$ cat src/rtl/tdm_demux_pkg.sv
// Shared types for the TDM demultiplexer slice: channel count, slot index and FSM state.
package tdm_demux_pkg;

  localparam int NUM_CH = 4;

  typedef logic [1:0] slot_t;

  typedef enum logic [0:0] {
    HUNT = 1'b0,
    RUN  = 1'b1
  } demux_state_t;

endpackage

$ cat src/rtl/tdm_demux4_if.sv
// Serial-in / four-channel-out bundle for tdm_demux4.
// The sync_err signal exists only when TDM_DEMUX_SYNC_CHECK_EN is defined.
interface tdm_demux4_if #(
  parameter int WIDTH = 2
);
  logic             in_valid;
  logic             in_sync;
  logic [WIDTH-1:0] in_data;
  logic [WIDTH-1:0] y0;
  logic [WIDTH-1:0] y1;
  logic [WIDTH-1:0] y2;
  logic [WIDTH-1:0] y3;
  logic [3:0]       ch_valid;
  logic             frame_done;
  logic             locked;
`ifdef TDM_DEMUX_SYNC_CHECK_EN
  logic             sync_err;

  modport master (
    output in_valid, in_sync, in_data,
    input  y0, y1, y2, y3, ch_valid, frame_done, locked, sync_err
  );
  modport slave (
    input  in_valid, in_sync, in_data,
    output y0, y1, y2, y3, ch_valid, frame_done, locked, sync_err
  );
`else
  modport master (
    output in_valid, in_sync, in_data,
    input  y0, y1, y2, y3, ch_valid, frame_done, locked
  );
  modport slave (
    input  in_valid, in_sync, in_data,
    output y0, y1, y2, y3, ch_valid, frame_done, locked
  );
`endif
endinterface

$ cat src/rtl/tdm_demux4_slot_ctr.sv
// Two-bit slot counter: sync loads 1 (the word after slot 0), data words advance it mod 4.
module tdm_slot_ctr
  import tdm_demux_pkg::*;
(
  input  logic  clk,
  input  logic  rst_n,
  input  logic  inc,
  input  logic  load_one,
  output slot_t slot,
  output logic  wrap
);

  always_ff @(posedge clk or negedge rst_n) begin
    if (!rst_n) begin
      slot <= '0;
    end else if (load_one) begin
      slot <= slot_t'(1);
    end else if (inc) begin
      slot <= slot + slot_t'(1);
    end
  end

  // A load always lands on slot 1, so it can never complete a frame.
  assign wrap = inc && !load_one && (slot == slot_t'(NUM_CH - 1));

endmodule

$ cat src/rtl/tdm_demux4.sv
// Registered 1-to-4 TDM demultiplexer with sync-based slot alignment.
// Define TDM_DEMUX_SYNC_CHECK_EN to add the sync_err pulse on early sync.
//
// state | meaning
// HUNT  | waiting for a sync word; non-sync words are dropped
// RUN   | aligned; words routed by slot counter, sync realigns to slot 0
module tdm_demux4
  import tdm_demux_pkg::*;
#(
  parameter int WIDTH = 2
) (
  input  logic         clk,
  input  logic         rst_n,
  tdm_demux4_if.slave  bus
);

  localparam logic [0:0] ST_HUNT = 1'(HUNT);
  localparam logic [0:0] ST_RUN  = 1'(RUN);

  logic [0:0]       state;
  slot_t            slot;
  logic             wrap;
  logic             take_sync;
  logic             take_data;
  logic             wr_en;
  slot_t            wr_idx;
  logic [WIDTH-1:0] y_q [NUM_CH];
  logic [NUM_CH-1:0] ch_valid_q;
  logic             frame_done_q;

  assign take_sync = bus.in_valid && bus.in_sync;
  assign take_data = bus.in_valid && !bus.in_sync && (state == ST_RUN);
  assign wr_en     = take_sync || take_data;
  assign wr_idx    = take_sync ? slot_t'(0) : slot;

  tdm_slot_ctr u_slot_ctr (
    .clk      (clk),
    .rst_n    (rst_n),
    .inc      (take_data),
    .load_one (take_sync),
    .slot     (slot),
    .wrap     (wrap)
  );

  always_ff @(posedge clk or negedge rst_n) begin
    if (!rst_n) begin
      state        <= ST_HUNT;
      ch_valid_q   <= '0;
      frame_done_q <= 1'b0;
      for (int k = 0; k < NUM_CH; k++) begin
        y_q[k] <= '0;
      end
    end else begin
      ch_valid_q   <= '0;
      frame_done_q <= wrap;
      if (take_sync) begin
        state <= ST_RUN;
      end
      if (wr_en) begin
        y_q[wr_idx]        <= bus.in_data;
        ch_valid_q[wr_idx] <= 1'b1;
      end
    end
  end

`ifdef TDM_DEMUX_SYNC_CHECK_EN
  logic sync_err_q;

  // A sync while aligned at slot 0 is the normal frame start, not an error.
  always_ff @(posedge clk or negedge rst_n) begin
    if (!rst_n) begin
      sync_err_q <= 1'b0;
    end else begin
      sync_err_q <= take_sync && (state == ST_RUN) && (slot != slot_t'(0));
    end
  end

  assign bus.sync_err = sync_err_q;
`endif

  assign bus.y0         = y_q[0];
  assign bus.y1         = y_q[1];
  assign bus.y2         = y_q[2];
  assign bus.y3         = y_q[3];
  assign bus.ch_valid   = ch_valid_q;
  assign bus.frame_done = frame_done_q;
  assign bus.locked     = (state == ST_RUN);

endmodule

$ cat src/flat_wrapper.sv
// flat-port wrapper written by rule: the top's interface ports become plain ports
module tdm_demux4_flat import tdm_demux_pkg::*;
#(
  parameter int WIDTH = 2
)
  (clk, rst_n, bus_in_valid, bus_in_sync, bus_in_data, bus_y0, bus_y1, bus_y2, bus_y3, bus_ch_valid, bus_frame_done, bus_locked);
  tdm_demux4_if #(.WIDTH(WIDTH)) bus_i ();
  input  logic clk;
  input  logic rst_n;
  input wire logic [$bits(bus_i.in_valid)-1:0] bus_in_valid;
  input wire logic [$bits(bus_i.in_sync)-1:0] bus_in_sync;
  input wire logic [$bits(bus_i.in_data)-1:0] bus_in_data;
  output wire logic [$bits(bus_i.y0)-1:0] bus_y0;
  output wire logic [$bits(bus_i.y1)-1:0] bus_y1;
  output wire logic [$bits(bus_i.y2)-1:0] bus_y2;
  output wire logic [$bits(bus_i.y3)-1:0] bus_y3;
  output wire logic [$bits(bus_i.ch_valid)-1:0] bus_ch_valid;
  output wire logic [$bits(bus_i.frame_done)-1:0] bus_frame_done;
  output wire logic [$bits(bus_i.locked)-1:0] bus_locked;
  assign bus_i.in_valid = bus_in_valid;
  assign bus_i.in_sync = bus_in_sync;
  assign bus_i.in_data = bus_in_data;
  assign bus_y0 = bus_i.y0;
  assign bus_y1 = bus_i.y1;
  assign bus_y2 = bus_i.y2;
  assign bus_y3 = bus_i.y3;
  assign bus_ch_valid = bus_i.ch_valid;
  assign bus_frame_done = bus_i.frame_done;
  assign bus_locked = bus_i.locked;
  tdm_demux4 #(.WIDTH(WIDTH)) u_core (.clk(clk), .rst_n(rst_n), .bus(bus_i));
endmodule
$ cat config.mk
export PLATFORM = ihp-sg13g2
export DESIGN_NAME = tdm_demux4_flat
export DESIGN_NICKNAME = d
export VERILOG_FILES = /design/src/rtl/tdm_demux_pkg.sv /design/src/rtl/tdm_demux4_if.sv /design/src/rtl/tdm_demux4_slot_ctr.sv /design/src/rtl/tdm_demux4.sv /design/src/flat_wrapper.sv
export SDC_FILE = /design/constraint.sdc
export NUM_CORES = 1
export LEC_CHECK = 0
export ABC_AREA = 1
export BUFFER_PORTS_ARGS = -buffer_cell sg13g2_buf_2
export CORE_AREA = 24 24 87 90
export DETAILED_ROUTE_END_ITERATION = 7
export DIE_AREA = 0 0 111 114
export PLACE_DENSITY = 0.51
export SLEW_MARGIN = 20
export SYNTH_ARGS = -nofsm -noshare
export SYNTH_HDL_FRONTEND = slang
export SYNTH_SLANG_ARGS = --single-unit
export TNS_END_PERCENT = 1
$ cat constraint.sdc
create_clock -name clk -period 1.1 [get_ports clk]
set_input_delay 0.11 -clock clk [delete_from_list [all_inputs] [get_ports clk]]
set_output_delay 0.11 -clock clk [all_outputs]
set_load 0.03 [all_outputs]
-- After elaboration in Yosys (flattened, before gate mapping)
Index checks and enable logic that the tools add are counted.
- add/subtract/negate cells: 1
- reductions and logical operators: 11
- equality and inequality tests: 1
- bitwise logic cells: 1
- mux-type cells: 9
- magnitude comparators: 4
- operators with widths (cell ; number):
    bitwise mux 8 bit ; 1
    two-way mux 2 bit ; 4
    logical AND 1 bit ; 7
    demux 2 bit (select 2 bit) ; 1
    two-way mux 4 bit ; 1
    greater-or-equal comparator 3 bit (second input constant) ; 1
    < comparator 2 x 3 -> 1 bit (second input constant) ; 1
    < comparator 3 x 1 -> 1 bit (second input constant) ; 1
    inverter 2 -> 3 bit ; 1
    adder 2 x 1 -> 2 bit (second input constant) ; 1
    demux 1 bit (select 2 bit) ; 1
    == test 2 bit (second input constant) ; 1
    greater-or-equal comparator 2 x 1 -> 1 bit (second input constant) ; 1
    logical NOT 1 bit ; 2
    nonzero test 2 bit ; 1
    logical OR 1 bit ; 1
    two-way mux 1 bit ; 1
- bits in registers: 16
- output and inout port bits: 14

-- Longest topological paths before layout
Gate-level depths: netlist of the first run.
- word-level depth: 8
- depth in mapped cells: 6
- depth with buffers taken out: 6

-- Modules after synthesis
From an unflattened synthesis of the first run, not the netlist that was laid out.
- cells, all modules: 68
- area, all modules: 1208.4 um^2
- modules (own cells, without submodules) (module ; instances ; area an instance (um^2) ; seq. area each (um^2) ; cells an instance):
    tdm_demux4 ; 1 ; 1021.5 ; 685.8 ; 56
    tdm_slot_ctr ; 1 ; 186.9 ; 98.0 ; 12

-- Least setup slack after synthesis of the first run
Ideal clock, no wire load.
- path type: register -> register
- start point: register u_core.state, in the netlist u_core.bus.locked
- end point: register u_core.y_q (netlist bit u_core.bus.y1[0])
- arrival time: 647 ps
- data required time: 980 ps
- library setup time: 120 ps
- period minus slack after synthesis: 767 ps
- path slack: 333 ps
- buffers on the path: 0
- stages on the path, launching flop included: 6
- cells stage by stage: dfrbpq_1 > nand2_2 > nor2_2 > nand3_1 > nand2_1 > nand2_1
- cells in the longest elaborated chain, start to end: 2
- RTL lines (item ; line ; RTL):
    from (decl) ; tdm_demux4.sv:20 ; logic [0:0] state;
    from (signal assigned) ; tdm_demux4.sv:47 ; state <= ST_HUNT;
    from (signal assigned) ; tdm_demux4.sv:57 ; state <= ST_RUN;
    logical AND 1 bit ; tdm_demux4.sv:32 ; assign take_data = bus.in_valid && !bus.in_sync && (state == ST_RUN);
    logical OR 1 bit ; tdm_demux4.sv:33 ; assign wr_en = take_sync || take_data;
    to (signal, indexed assignment) ; tdm_demux4.sv:60 ; y_q[wr_idx] <= bus.in_data;
    to (decl) ; tdm_demux4.sv:27 ; logic [WIDTH-1:0] y_q [NUM_CH];
No other way between the ends.
A chain may end at the register's enable or synchronous reset.

-- Worst setup path after layout of the first run
- start point: register u_core.u_slot_ctr.slot[0]
- end point: register u_core.y_q (netlist bit u_core.bus.y1[0])
- cells in the longest elaborated chain, start to end: 7
- RTL lines (item ; line ; RTL):
    from (decl) ; tdm_demux4_slot_ctr.sv:9 ; output slot_t slot,
    from (signal assigned) ; tdm_demux4_slot_ctr.sv:17 ; slot <= slot_t'(1);
    from (signal assigned) ; tdm_demux4_slot_ctr.sv:19 ; slot <= slot + slot_t'(1);
    two-way mux 2 bit (*) ; tdm_demux4.sv:34 ; assign wr_idx = take_sync ? slot_t'(0) : slot;
    inverter 2 -> 3 bit (implied by the code) (*) ; tdm_demux4.sv:60 ;
    greater-or-equal comparator 3 bit (implied by the code) or < comparator 3 x 1 -> 1 bit (tied branches) ; tdm_demux4.sv:60 ;
    logical AND 1 bit (implied by the code) ; tdm_demux4.sv:60 ;
    two-way mux 2 bit (implied by the code) ; tdm_demux4.sv:60 ;
    demux 2 bit (select 2 bit) (*) ; tdm_demux4.sv:60 ;
    bitwise mux 8 bit (*) ; tdm_demux4.sv:60 ;
Mark *: on every way between the ends. The rest lies on a longest branch, timed or not.

==> summary.md, run 1 <==
| Metric | Value |
|---|---|
| Outcome | `finished, final reports clean` |
| Slowest CP cell | `dfrbpq_1` |
| GR Overflow Total | `0` |
| Placed cell area | `roughly 1300 um2` |
| # Post-CTS Setup Buffers | `0` |
| Final hold slack | `0.125 ns` |
| N_taps | `0` |
| Resized cells post-CTS | `0` |
| Commonest non-fill, non-tap cells in the layout | `25 x buf_2, 19 x nand2_1, 15 x dfrbpq_1, 10 x nand3_1, 9 x inv_1` |
| Net Sw Power | `0.398 mW` |
| Mapped cell area | `between 1000 and 1500 um2` |
| Hold Buf Count CTS | `0` |
| Sequential Power Share | `63.2%` |
| RSZ-0062 raised after global routing | `false` |
| Internal | `about 1.1 mW` |
| Drt drc | `0` |
| Area leader, netlist | `dfrbpq_1` |
| Pwr Density | `1130 nW/um2` |
| Via count | `464` |
| First-pass iteration count of the detailed router | `4` |
| Final net count | `97` |
| Kind of cell adding the most delay to the critical path | `simple AND/OR/NAND/NOR gates` |
| Fmax | `~1300 MHz` |
| Final antenna-violating net count | `0` |
| Clk pwr share | `13.8%` |
| CTS max path bufs | `2` |
| Critical path required time | `1.17 ns` |
| Setup ws final | `0.348 ns` |
| DP Worst Slack | `0.349 ns` |
| Post-synth cell types | `12` |
| Design area | `1360 um2` |
| Worst slew pin tran | `0.166 ns` |
| R2R cell count | `4` |
| Mapped Avg Cell Area | `17.5 um2` |
| Clock skew | `~0.0046 ns` |
| Seq/Total Area, Yosys | `64.7%` |
| Final setup vio count | `0` |
| Pins over their fanout limit | `0` |
| H-tree levels | `2` |
| Root Driver | `buf_2` |
| Minimum clock period | `~0.75 ns` |
| Die area | `12700 um2` |
| Chip width | `111 um` |
| Crit path cell chain | `inv_1 -> nor3_2 -> nand3_1 -> nand2_1` |
| Metal2 WL | `about 1.2 mm` |
| Leak pwr | `156 nW` |
| WL per Instance | `23.2 um` |
| Layout area overhead | `19.8%` |
| Detailed Place HPWL | `~1.7 mm` |
| Initial antenna violation count | `0` |
| CTS buffer count | `5` |
| Global-route wire length before repair | `3.08 mm` |
| Combinational Power Share | `between 20 and 25%` |
| Port Buffers | `19` |
| CP max FO | `5` |
| Synthesized instance count | `65` |
| R2R Setup Slk | `0.35 ns` |
| Routed WL | `2.09 mm` |
| Critical Path Max Stage Delay | `about 0.21 ns` |
| Sw Ratio | `26.0%` |
| Core area | `3800 um2` |
| All-Layer GR Usage | `2.46%` |
| Via/cell ratio | `5.16` |
| Worst reg2reg endpoint | `u_core.bus.y1[0]` |
| Final Slew Violations | `0` |
| Crit share post-route | `about two thirds` |
| Iter 0 DRT Violations | `31` |
| FF+latch area | `735 um2` |
| Share of cells above drive strength 1 | `34.4%` |
| Crit path capture | `u_core.bus.y1[0]` |
| Worst r2r src | `u_core.u_slot_ctr.slot[0]` |
| Synth top area share | `64.7%` |
| Kind of critical path | `reg2reg` |
| Slew margin rel. | `93.4%` |
| Synth top area cells | `dfrbpq_1 65%, nand2_1 12%, nand3_1 8.0%` |
| Diode count | `0` |
| Yosys warning count | `1` |
| Crit end category | `flop` |
| Vias in the first global route | `496` |
| Placer Congestion | `0.506` |
| Hold crit path type | `in2reg` |
| #FFs+latches synth | `15` |
| Setup TNS Final | `0 ns` |
| Power Total | `approximately 1.5 mW` |
| CP arrival | `0.82 ns` |
| Clock slew at reported path FFs | `0.05 ns` |
| Sink Count | `15` |
| Crit path launch type | `flop` |
| Metal4 routed WL | `8 um` |
| Cells on Worst Hold Path | `3` |
| Crit path buffers/inverters | `1` |
| Metal3 WL | `919 um` |
| Crit path depth | `4` |
| Vert. Die Dim | `114 um` |
| CP Launch Point | `u_core.u_slot_ctr.slot[0]` |
| Multi-input gate area | `about 350 um2` |
| Commonest non-fill, non-tap cell in the layout | `buf_2` |
| CTS tree | `done` |
| Clk Latency, worst-skew pair | `0.18 ns` |
| I/O Pins | `20` |
| Starting Density | `between 20% and 30%` |
| Largest net degree at the start of global routing | `9` |
| Final hold violations | `0` |
| # fillers | `259` |
| Row cnt | `16` |
| Max-Cap Viols | `0` |
| Syn nets | `71` |
| Peak supply drop | `7010 uV` |
## stage by stage
step / std cells / util, %
3_3_place_gp: 84 / 34.4
4_1_cts: 90 / 35.8
6_report: 90 / 35.8
3_5_place_dp: 84 / 34.4
5_1_grt: 90 / 35.8
2_1_floorplan: 65 / -
## logic make-up after synthesis
logic type,synth area share (%)
simple gates,28.4
flops,64.7
buf+inv,4.47
compound gates,2.40
## layout make-up
type,count,share of cell area [%]
clock buffer,5,3.33
inverter,8,3.20
clock inverter,1,0.400
sequential,15,54.0
multi-input combinational,41,25.7
timing repair buffer,20,13.3
## synthesized netlist by cell type, drive strengths merged
cell type and number:
inv 8, nor3 1, nor2 5, o21ai 2, nand2 21, nand3 10, a21oi 1, buf 1
nand2b 1, dfrbpq 15
## worst reg2reg max path, stage delays in order, from the launching register on
cell and delay, ns:
dfrbpq_1 0.21, inv_1 0.08, nor3_2 0.17, nand3_1 0.12, nand2_1 0.05
## worst min-delay path by stage
stage / slack, ns / end / startpoint
floorplan: 0.21 / u_core.bus.ch_valid[0] / rst_n
global placement: 0.28 / u_core.bus.y0[1] / u_core.bus.y0[1]
finish: 0.12 / u_core.bus.y3[1] / bus_in_data[1]
detailed placement: 0.28 / u_core.bus.y0[1] / u_core.bus.y0[1]
CTS: 0.12 / u_core.bus.y3[1] / bus_in_data[1]
global route: 0.11 / u_core.bus.y0[1] / bus_in_data[1]
## sequential cells by signal (all words and copies together), names as in the netlist
name,count
u_core.u_slot_ctr.slot,2
u_core.bus.y2,2
u_core.bus.locked,1
u_core.bus.y0,2
u_core.bus.y3,2
u_core.bus.y1,2
u_core.bus.ch_valid,4
## power by group through the flow
stage               Clock, mW  Combinational [mW]  Sequential [mW]
floorplan                   0              0.0949             1.10
global placement            0               0.362            0.981
detailed placement          0               0.362            0.983
CTS                     0.220               0.363            0.974
global route            0.246               0.387            0.984
finish                  0.212               0.352            0.971
## routing by layer
layer	track usage, %	up-vias	part of all wire (%)
Metal2	6.05	196	56
Metal5	0	-	0
Metal1	-	266	-
Metal3	4.04	2	44
Metal4	0	0	0.38
Note: power is estimated with default switching activity, not from simulation.
==> run 2, diff against run 1 <==
Settings changed: ABC_AREA 1 to 0, PLACE_DENSITY 0.51 to 0.49.
Clock period 1.1 ns to 0.8 ns, I/O delays scaled along.
==> summary.md, run 2 <==
| Metric | Value |
|---|---|
| GR peak layer | `Metal2` |
| Initial antenna violation count | `0` |
| Clk Latency, worst-skew pair | `0.18 ns` |
| Mapped cell area | `1060 um2` |
| Largest net degree at the start of global routing | `9` |
| Slew margin rel. | `92.6%` |
| Crit share post-route | `103%` |
| Via/cell ratio | `around 5` |
| H-tree levels | `2` |
| Crit path launch type | `flop` |
| Violated checks | `negative setup slack` |
| Grt Metal3 use | `4.23%` |
| WL per Instance | `25.3 um` |
| Crit path buffers/inverters | `1` |
| Core area | `3800 um2` |
| Kind of cell adding the most delay to the critical path | `simple AND/OR/NAND/NOR gates` |
| Peak supply drop | `3520 uV` |
| Share of cells above drive strength 1 | `~44%` |
| Simple-gate share of the synthesized area | `between 10% and 20%` |
| Sink Count | `15` |
| Final net count | `82` |
| Syn nets | `between 40 and 50` |
| Crit path cell chain | `nand3b_1 -> buf_4 -> nor3_2 -> mux2_1` |
| Mapped Avg Cell Area | `between 20 and 30 um2` |
| #FFs+latches synth | `15` |
| Metal4 Usage GRT | `0%` |
| Vert. Die Dim | `about 110 um` |
| Chip width | `111 um` |
| Setup ws final | `-0.0202 ns` |
| CTS buffer count | `5` |
| Synthesized instance count | `41` |
| Clock slew at reported path FFs | `0.05 ns` |
| Drt drc | `0` |
| Diode count | `0` |
| Design area | `1400 um2` |
| Pins over their fanout limit | `0` |
| Fmax | `around 1200 MHz` |
| Max reg flops | `4` |
| Minimum clock period | `0.820 ns` |
| Commonest non-fill, non-tap cells in the layout | `24 x buf_2, 13 x dfrbpq_1, 9 x buf_1, 8 x mux2_1` |
| Synth top area cells | `dfrbpq_1 69%, mux2_1 14%, nor3_2 4.6%` |
| Vias in the first global route | `between 400 and 500` |
| CP arrival | `0.89 ns` |
| I/O Pins | `20` |
| Routed WL | `1.95 mm` |
| CTS max path bufs | `2` |
| CTS tree | `done` |
| Commonest non-fill, non-tap cell in the layout | `buf_2` |
| Share of synthesized area spent on multiplexers | `a little over an eighth` |
| N_taps | `0` |
| Clock skew | `0.00464 ns` |
| Critical path required time | `0.87 ns` |
| Leak pwr | `about 160 nW` |
| Final antenna-violating net count | `0` |
| Global-route wire length before repair | `3.02 mm` |
| Detailed Place HPWL | `1.57 mm` |
| Layout area overhead | `32.2%` |
| Critical Path Max Stage Delay | `roughly 0.20 ns` |
| Port Buffers | `19` |
| GR Overflow Total | `0` |
| Kind of critical path | `reg2reg` |
| Area leader, netlist | `dfrbpq_1` |
| Hold crit path type | `in2reg` |
| Metal2 usage | `5.82%` |
| Worst slew pin tran | `~0.18 ns` |
| Crit end category | `flop` |
| Yosys warning count | `1` |
| Ys flop type | `dfrbpq_1` |
| Starting Density | `between 20 and 30%` |
| CP max FO | `4` |
| RSZ-0062 raised after global routing | `true` |
| Row cnt | `16` |
| Compound-Gate Fraction of Synth Area | `4.62%` |
| R2R Setup Slk | `-0.02 ns` |
| Outcome | `complete, but fails checks` |
| Hold Buf Count CTS | `0` |
| Setup TNS Final | `-0.0766 ns` |
| Fin cells | `77` |
| Via count | `385` |
| Synth top area share | `69.3%` |
| Root Driver | `buf_2` |
| Iter 0 DRT Violations | `44` |
| Slowest CP cell | `dfrbpq_2` |
| Seq/Total Area, Yosys | `69.3%` |
| Final setup vio count | `6` |
| All-Layer GR Usage | `between 2 and 2.5%` |
| Max-Cap Viols | `0` |
| Pwr Density | `roughly 1500 nW/um2` |
| Final Slew Violations | `0` |
| Xor/xnor share of the synthesized area | `0%` |
| First-pass iteration count of the detailed router | `3` |
| Placed cell area | `1310 um2` |
| Most frequent cell after synthesis | `dfrbpq_1` |
| Post-synth cell types | `14` |
| Largest family of logic cells by synthesized area | `multiplexers` |
| Placer Congestion | `about 0.51` |
| Dpl cells | `68` |
| Die area | `12700 um2` |
| Final hold violations | `0` |
| Synth top cells by count | `15 x dfrbpq_1, 8 x mux2_1, 3 x nor3_2` |
==> run 2: metrics by stage <==
stage	util (%)	power [mW]	hold WS (ns)	worst slack, ns
2_1_floorplan	-	1.57	0.177	-0.0866
3_3_place_gp	34.4	1.77	0.307	-0.0426
3_5_place_dp	34.4	1.77	0.308	-0.0565
4_1_cts	36.8	2.09	0.111	-0.0347
5_1_grt	36.8	2.18	0.0939	-0.102
6_report	36.8	2.07	0.113	-0.0202
==> run 2: path summary, 6_finish.rpt <==
check | to | cells after the start | start
max in group asynchronous | u_core.bus.ch_valid[2] | 2 | rst_n
worst max-delay path | u_core.bus.y1[1] | 4 | u_core.bus.locked
worst max register to register | u_core.bus.y1[1] | 4 | u_core.bus.locked
min in group asynchronous | u_core.bus.y3[1] | 1 | rst_n
worst min register to register | u_core.bus.y0[0] | 1 | u_core.bus.y0[0]
worst min-delay path | u_core.bus.y0[1] | 2 | bus_in_data[1]
==> run 2: routing by layer <==
layer / share of wire (%) / vias to the layer above / routed length [um]
Metal1: - / 225 / -
Metal2: 53 / 160 / 1020
Metal3: 47 / 0 / 926
Metal4: 0 / 0 / 0
Metal5: 0 / - / 0
==> run 2: kinds of logic (layout without fill, tap and decap cells) <==
| kind of cell | count (synthesis) | count (layout) |
|---|---|---|
| AOI/OAI and AO/OA | 5 | 5 |
| and+or+nand+nor | 10 | 10 |
| DFF | 15 | 15 |
| buffers and inverters | 3 | 39 |
| muxes | 8 | 8 |
==> run 2: area by class of cell <==
type / count / area [um2]
clock inverters: 1 / 5.44
inverters: 2 / 10.9
repair buffers: 29 / 276
clock buffers: 7 / 59.9
flip-flops and latches: 15 / 738
multi-input cells: 23 / 310
fillers: 239 / 2400
==> run 2: power breakdown <==
part           internal, mW  switching, mW
combinational         0.195          0.257
sequential             1.24         0.0540
clock                 0.155          0.169
==> run 2: repair_timing <==
action,4_1_cts,5_1_grt
resized for setup,3,1
gates cloned,0,0
setup buffers,1,0
setup endpoints to repair,8,10
pin swaps,1,1
==> run 3, diff against run 2 <==
Settings changed: CAP_MARGIN set to 20, RECOVER_POWER set to 100.
==> summary.md, run 3 (synthesis results as in run 2) <==
| Metric | Value |
|---|---|
| Final antenna-violating net count | `0` |
| Detailed Place HPWL | `~1.6 mm` |
| Max reg flops | `4` |
| H-tree levels | `2` |
| Clk Latency, worst-skew pair | `0.18 ns` |
| First-pass iteration count of the detailed router | `3` |
| Worst slew pin tran | `0.224 ns` |
| Clock skew | `0.00517 ns` |
| Drt drc | `0` |
| Outcome | `complete, but fails checks` |
| Setup ws final | `-0.0180 ns` |
| Layout area overhead | `28.9%` |
| RSZ-0062 raised after global routing | `true` |
| Worst reg2reg endpoint | `u_core.bus.y1[1]` |
| Commonest non-fill, non-tap cells in the layout | `25 x buf_1, 13 x dfrbpq_1, 9 x buf_2, 8 x mux2_1` |
| Fmax | `1220 MHz` |
| Multi-input gate area | `about 310 um2` |
| Peak supply drop | `7200 uV` |
| Via count | `382` |
| Pins over their fanout limit | `0` |
| Row cnt | `16` |
| Hold crit path type | `in2reg` |
| CTS tree | `done` |
| CP arrival | `0.89 ns` |
| Via/cell ratio | `between 4 and 5` |
| Initial antenna violation count | `0` |
| R2R Setup Slk | `-0.02 ns` |
| Kind of critical path | `reg2reg` |
| CTS max path bufs | `2` |
| Routed WL | `1.95 mm` |
| Vert. Die Dim | `approximately 110 um` |
| # fillers | `245` |
| Chip width | `111 um` |
| Vias in the first global route | `449` |
| Pwr Density | `1480 nW/um2` |
| Clock slew at reported path FFs | `0.05 ns` |
| Fin cells | `77` |
| Final Core Density | `35.9%` |
| Minimum clock period | `0.818 ns` |
| Worst r2r src | `u_core.bus.locked` |
| Violated checks | `negative setup slack` |
| Diode count | `0` |
| Leak pwr | `160 nW` |
| Critical path required time | `0.87 ns` |
| CP max FO | `4` |
| GR Overflow Total | `0` |
| Root Driver | `buf_2` |
| Die area | `12700 um2` |
| Crit end category | `flop` |
| Commonest non-fill, non-tap cell in the layout | `buf_1` |
| Starting Density | `27.9%` |
| Placer Congestion | `between 0.5 and 0.6` |
| Core area | `3800 um2` |
| Final setup vio count | `5` |
| Port Buffers | `19` |
| Placed cell area | `1310 um2` |
| Hold endpoint | `u_core.bus.y0[0]` |
| Crit path launch type | `flop` |
| All-Layer GR Usage | `2.47%` |
| Final hold violations | `0` |
| Crit share post-route | `102%` |
| FF+latch area | `~740 um2` |
| Global-route wire length before repair | `between 3 and 4 mm` |
| I/O Pins | `20` |
| Share of cells above drive strength 1 | `23.4%` |
| Slew margin rel. | `91.1%` |
| Power Total | `between 2 and 2.5 mW` |
| Hold Startpoint | `bus_in_data[0]` |
| N_taps | `0` |
| Setup TNS Final | `-0.0696 ns` |
| Largest net degree at the start of global routing | `9` |
| DP Worst Slack | `-0.0565 ns` |
| Design area | `approximately 1400 um2` |
| CTS buffer count | `5` |
| Max-Cap Viols | `0` |
| Iter 0 DRT Violations | `34` |
| Final hold slack | `0.115 ns` |
| R2R cell count | `4` |
| Final Slew Violations | `0` |
| Hold Buf Count CTS | `0` |
| Dpl cells | `a little under 70` |
| Cells on Worst Hold Path | `2` |
| WL per Instance | `25.4 um` |
| Final net count | `between 80 and 90` |
| Sink Count | `15` |
run 3: changes by cell type in the layout (fill, tap and decap cells not counted):
cell   previous run  this run
buf_2            24         9
buf_4             2         1
buf_1             9        25
run 3: report_power, final:
part	internal (mW)	switching, mW
clock network	0.155	0.169
logic	0.159	0.256
registers	1.24	0.0502
total	1.55	0.475
run 3: per-layer routing:
metal   wire length, um  part of all wire, %  GRT usage, %
Metal2             1010                   51          5.82
Metal3              948                   49          4.23
Metal4                0                    0             0
Metal5                0                    0             0
run 3: what timing repair did:
item,CTS,global route
setup endpoints to repair,8,10
pin swaps,1,1
resized for setup,3,1
setup buffers,1,0
run 3: worst max-delay path by stage:
stage / from / end / slack [ns] / cells after the start
2_1_floorplan: u_core.bus.locked / u_core.bus.y1[0] / -0.09 / 3
3_3_place_gp: u_core.bus.locked / u_core.bus.y0[1] / -0.04 / 4
3_5_place_dp: u_core.bus.locked / u_core.bus.y0[0] / -0.06 / 4
4_1_cts: u_core.bus.locked / u_core.bus.y3[0] / -0.03 / 4
5_1_grt: u_core.bus.locked / u_core.u_slot_ctr.slot[1] / -0.10 / 5
6_report: u_core.bus.locked / u_core.bus.y1[1] / -0.02 / 4
run 3: layout make-up:
cell class	instances	area share, %
timing repair buffer	29	17.7
clock buffer	7	4.38
multi-input combinational	23	22.7
inverter	2	0.797
sequential	15	54.1
clock inverter	1	0.398
run 3: critical path, stage by stage, from the launching register on:
cell	delay (ns)
dfrbpq_2	0.20
nand3b_1	0.09
buf_4	0.10
nor3_2	0.13
mux2_1	0.19
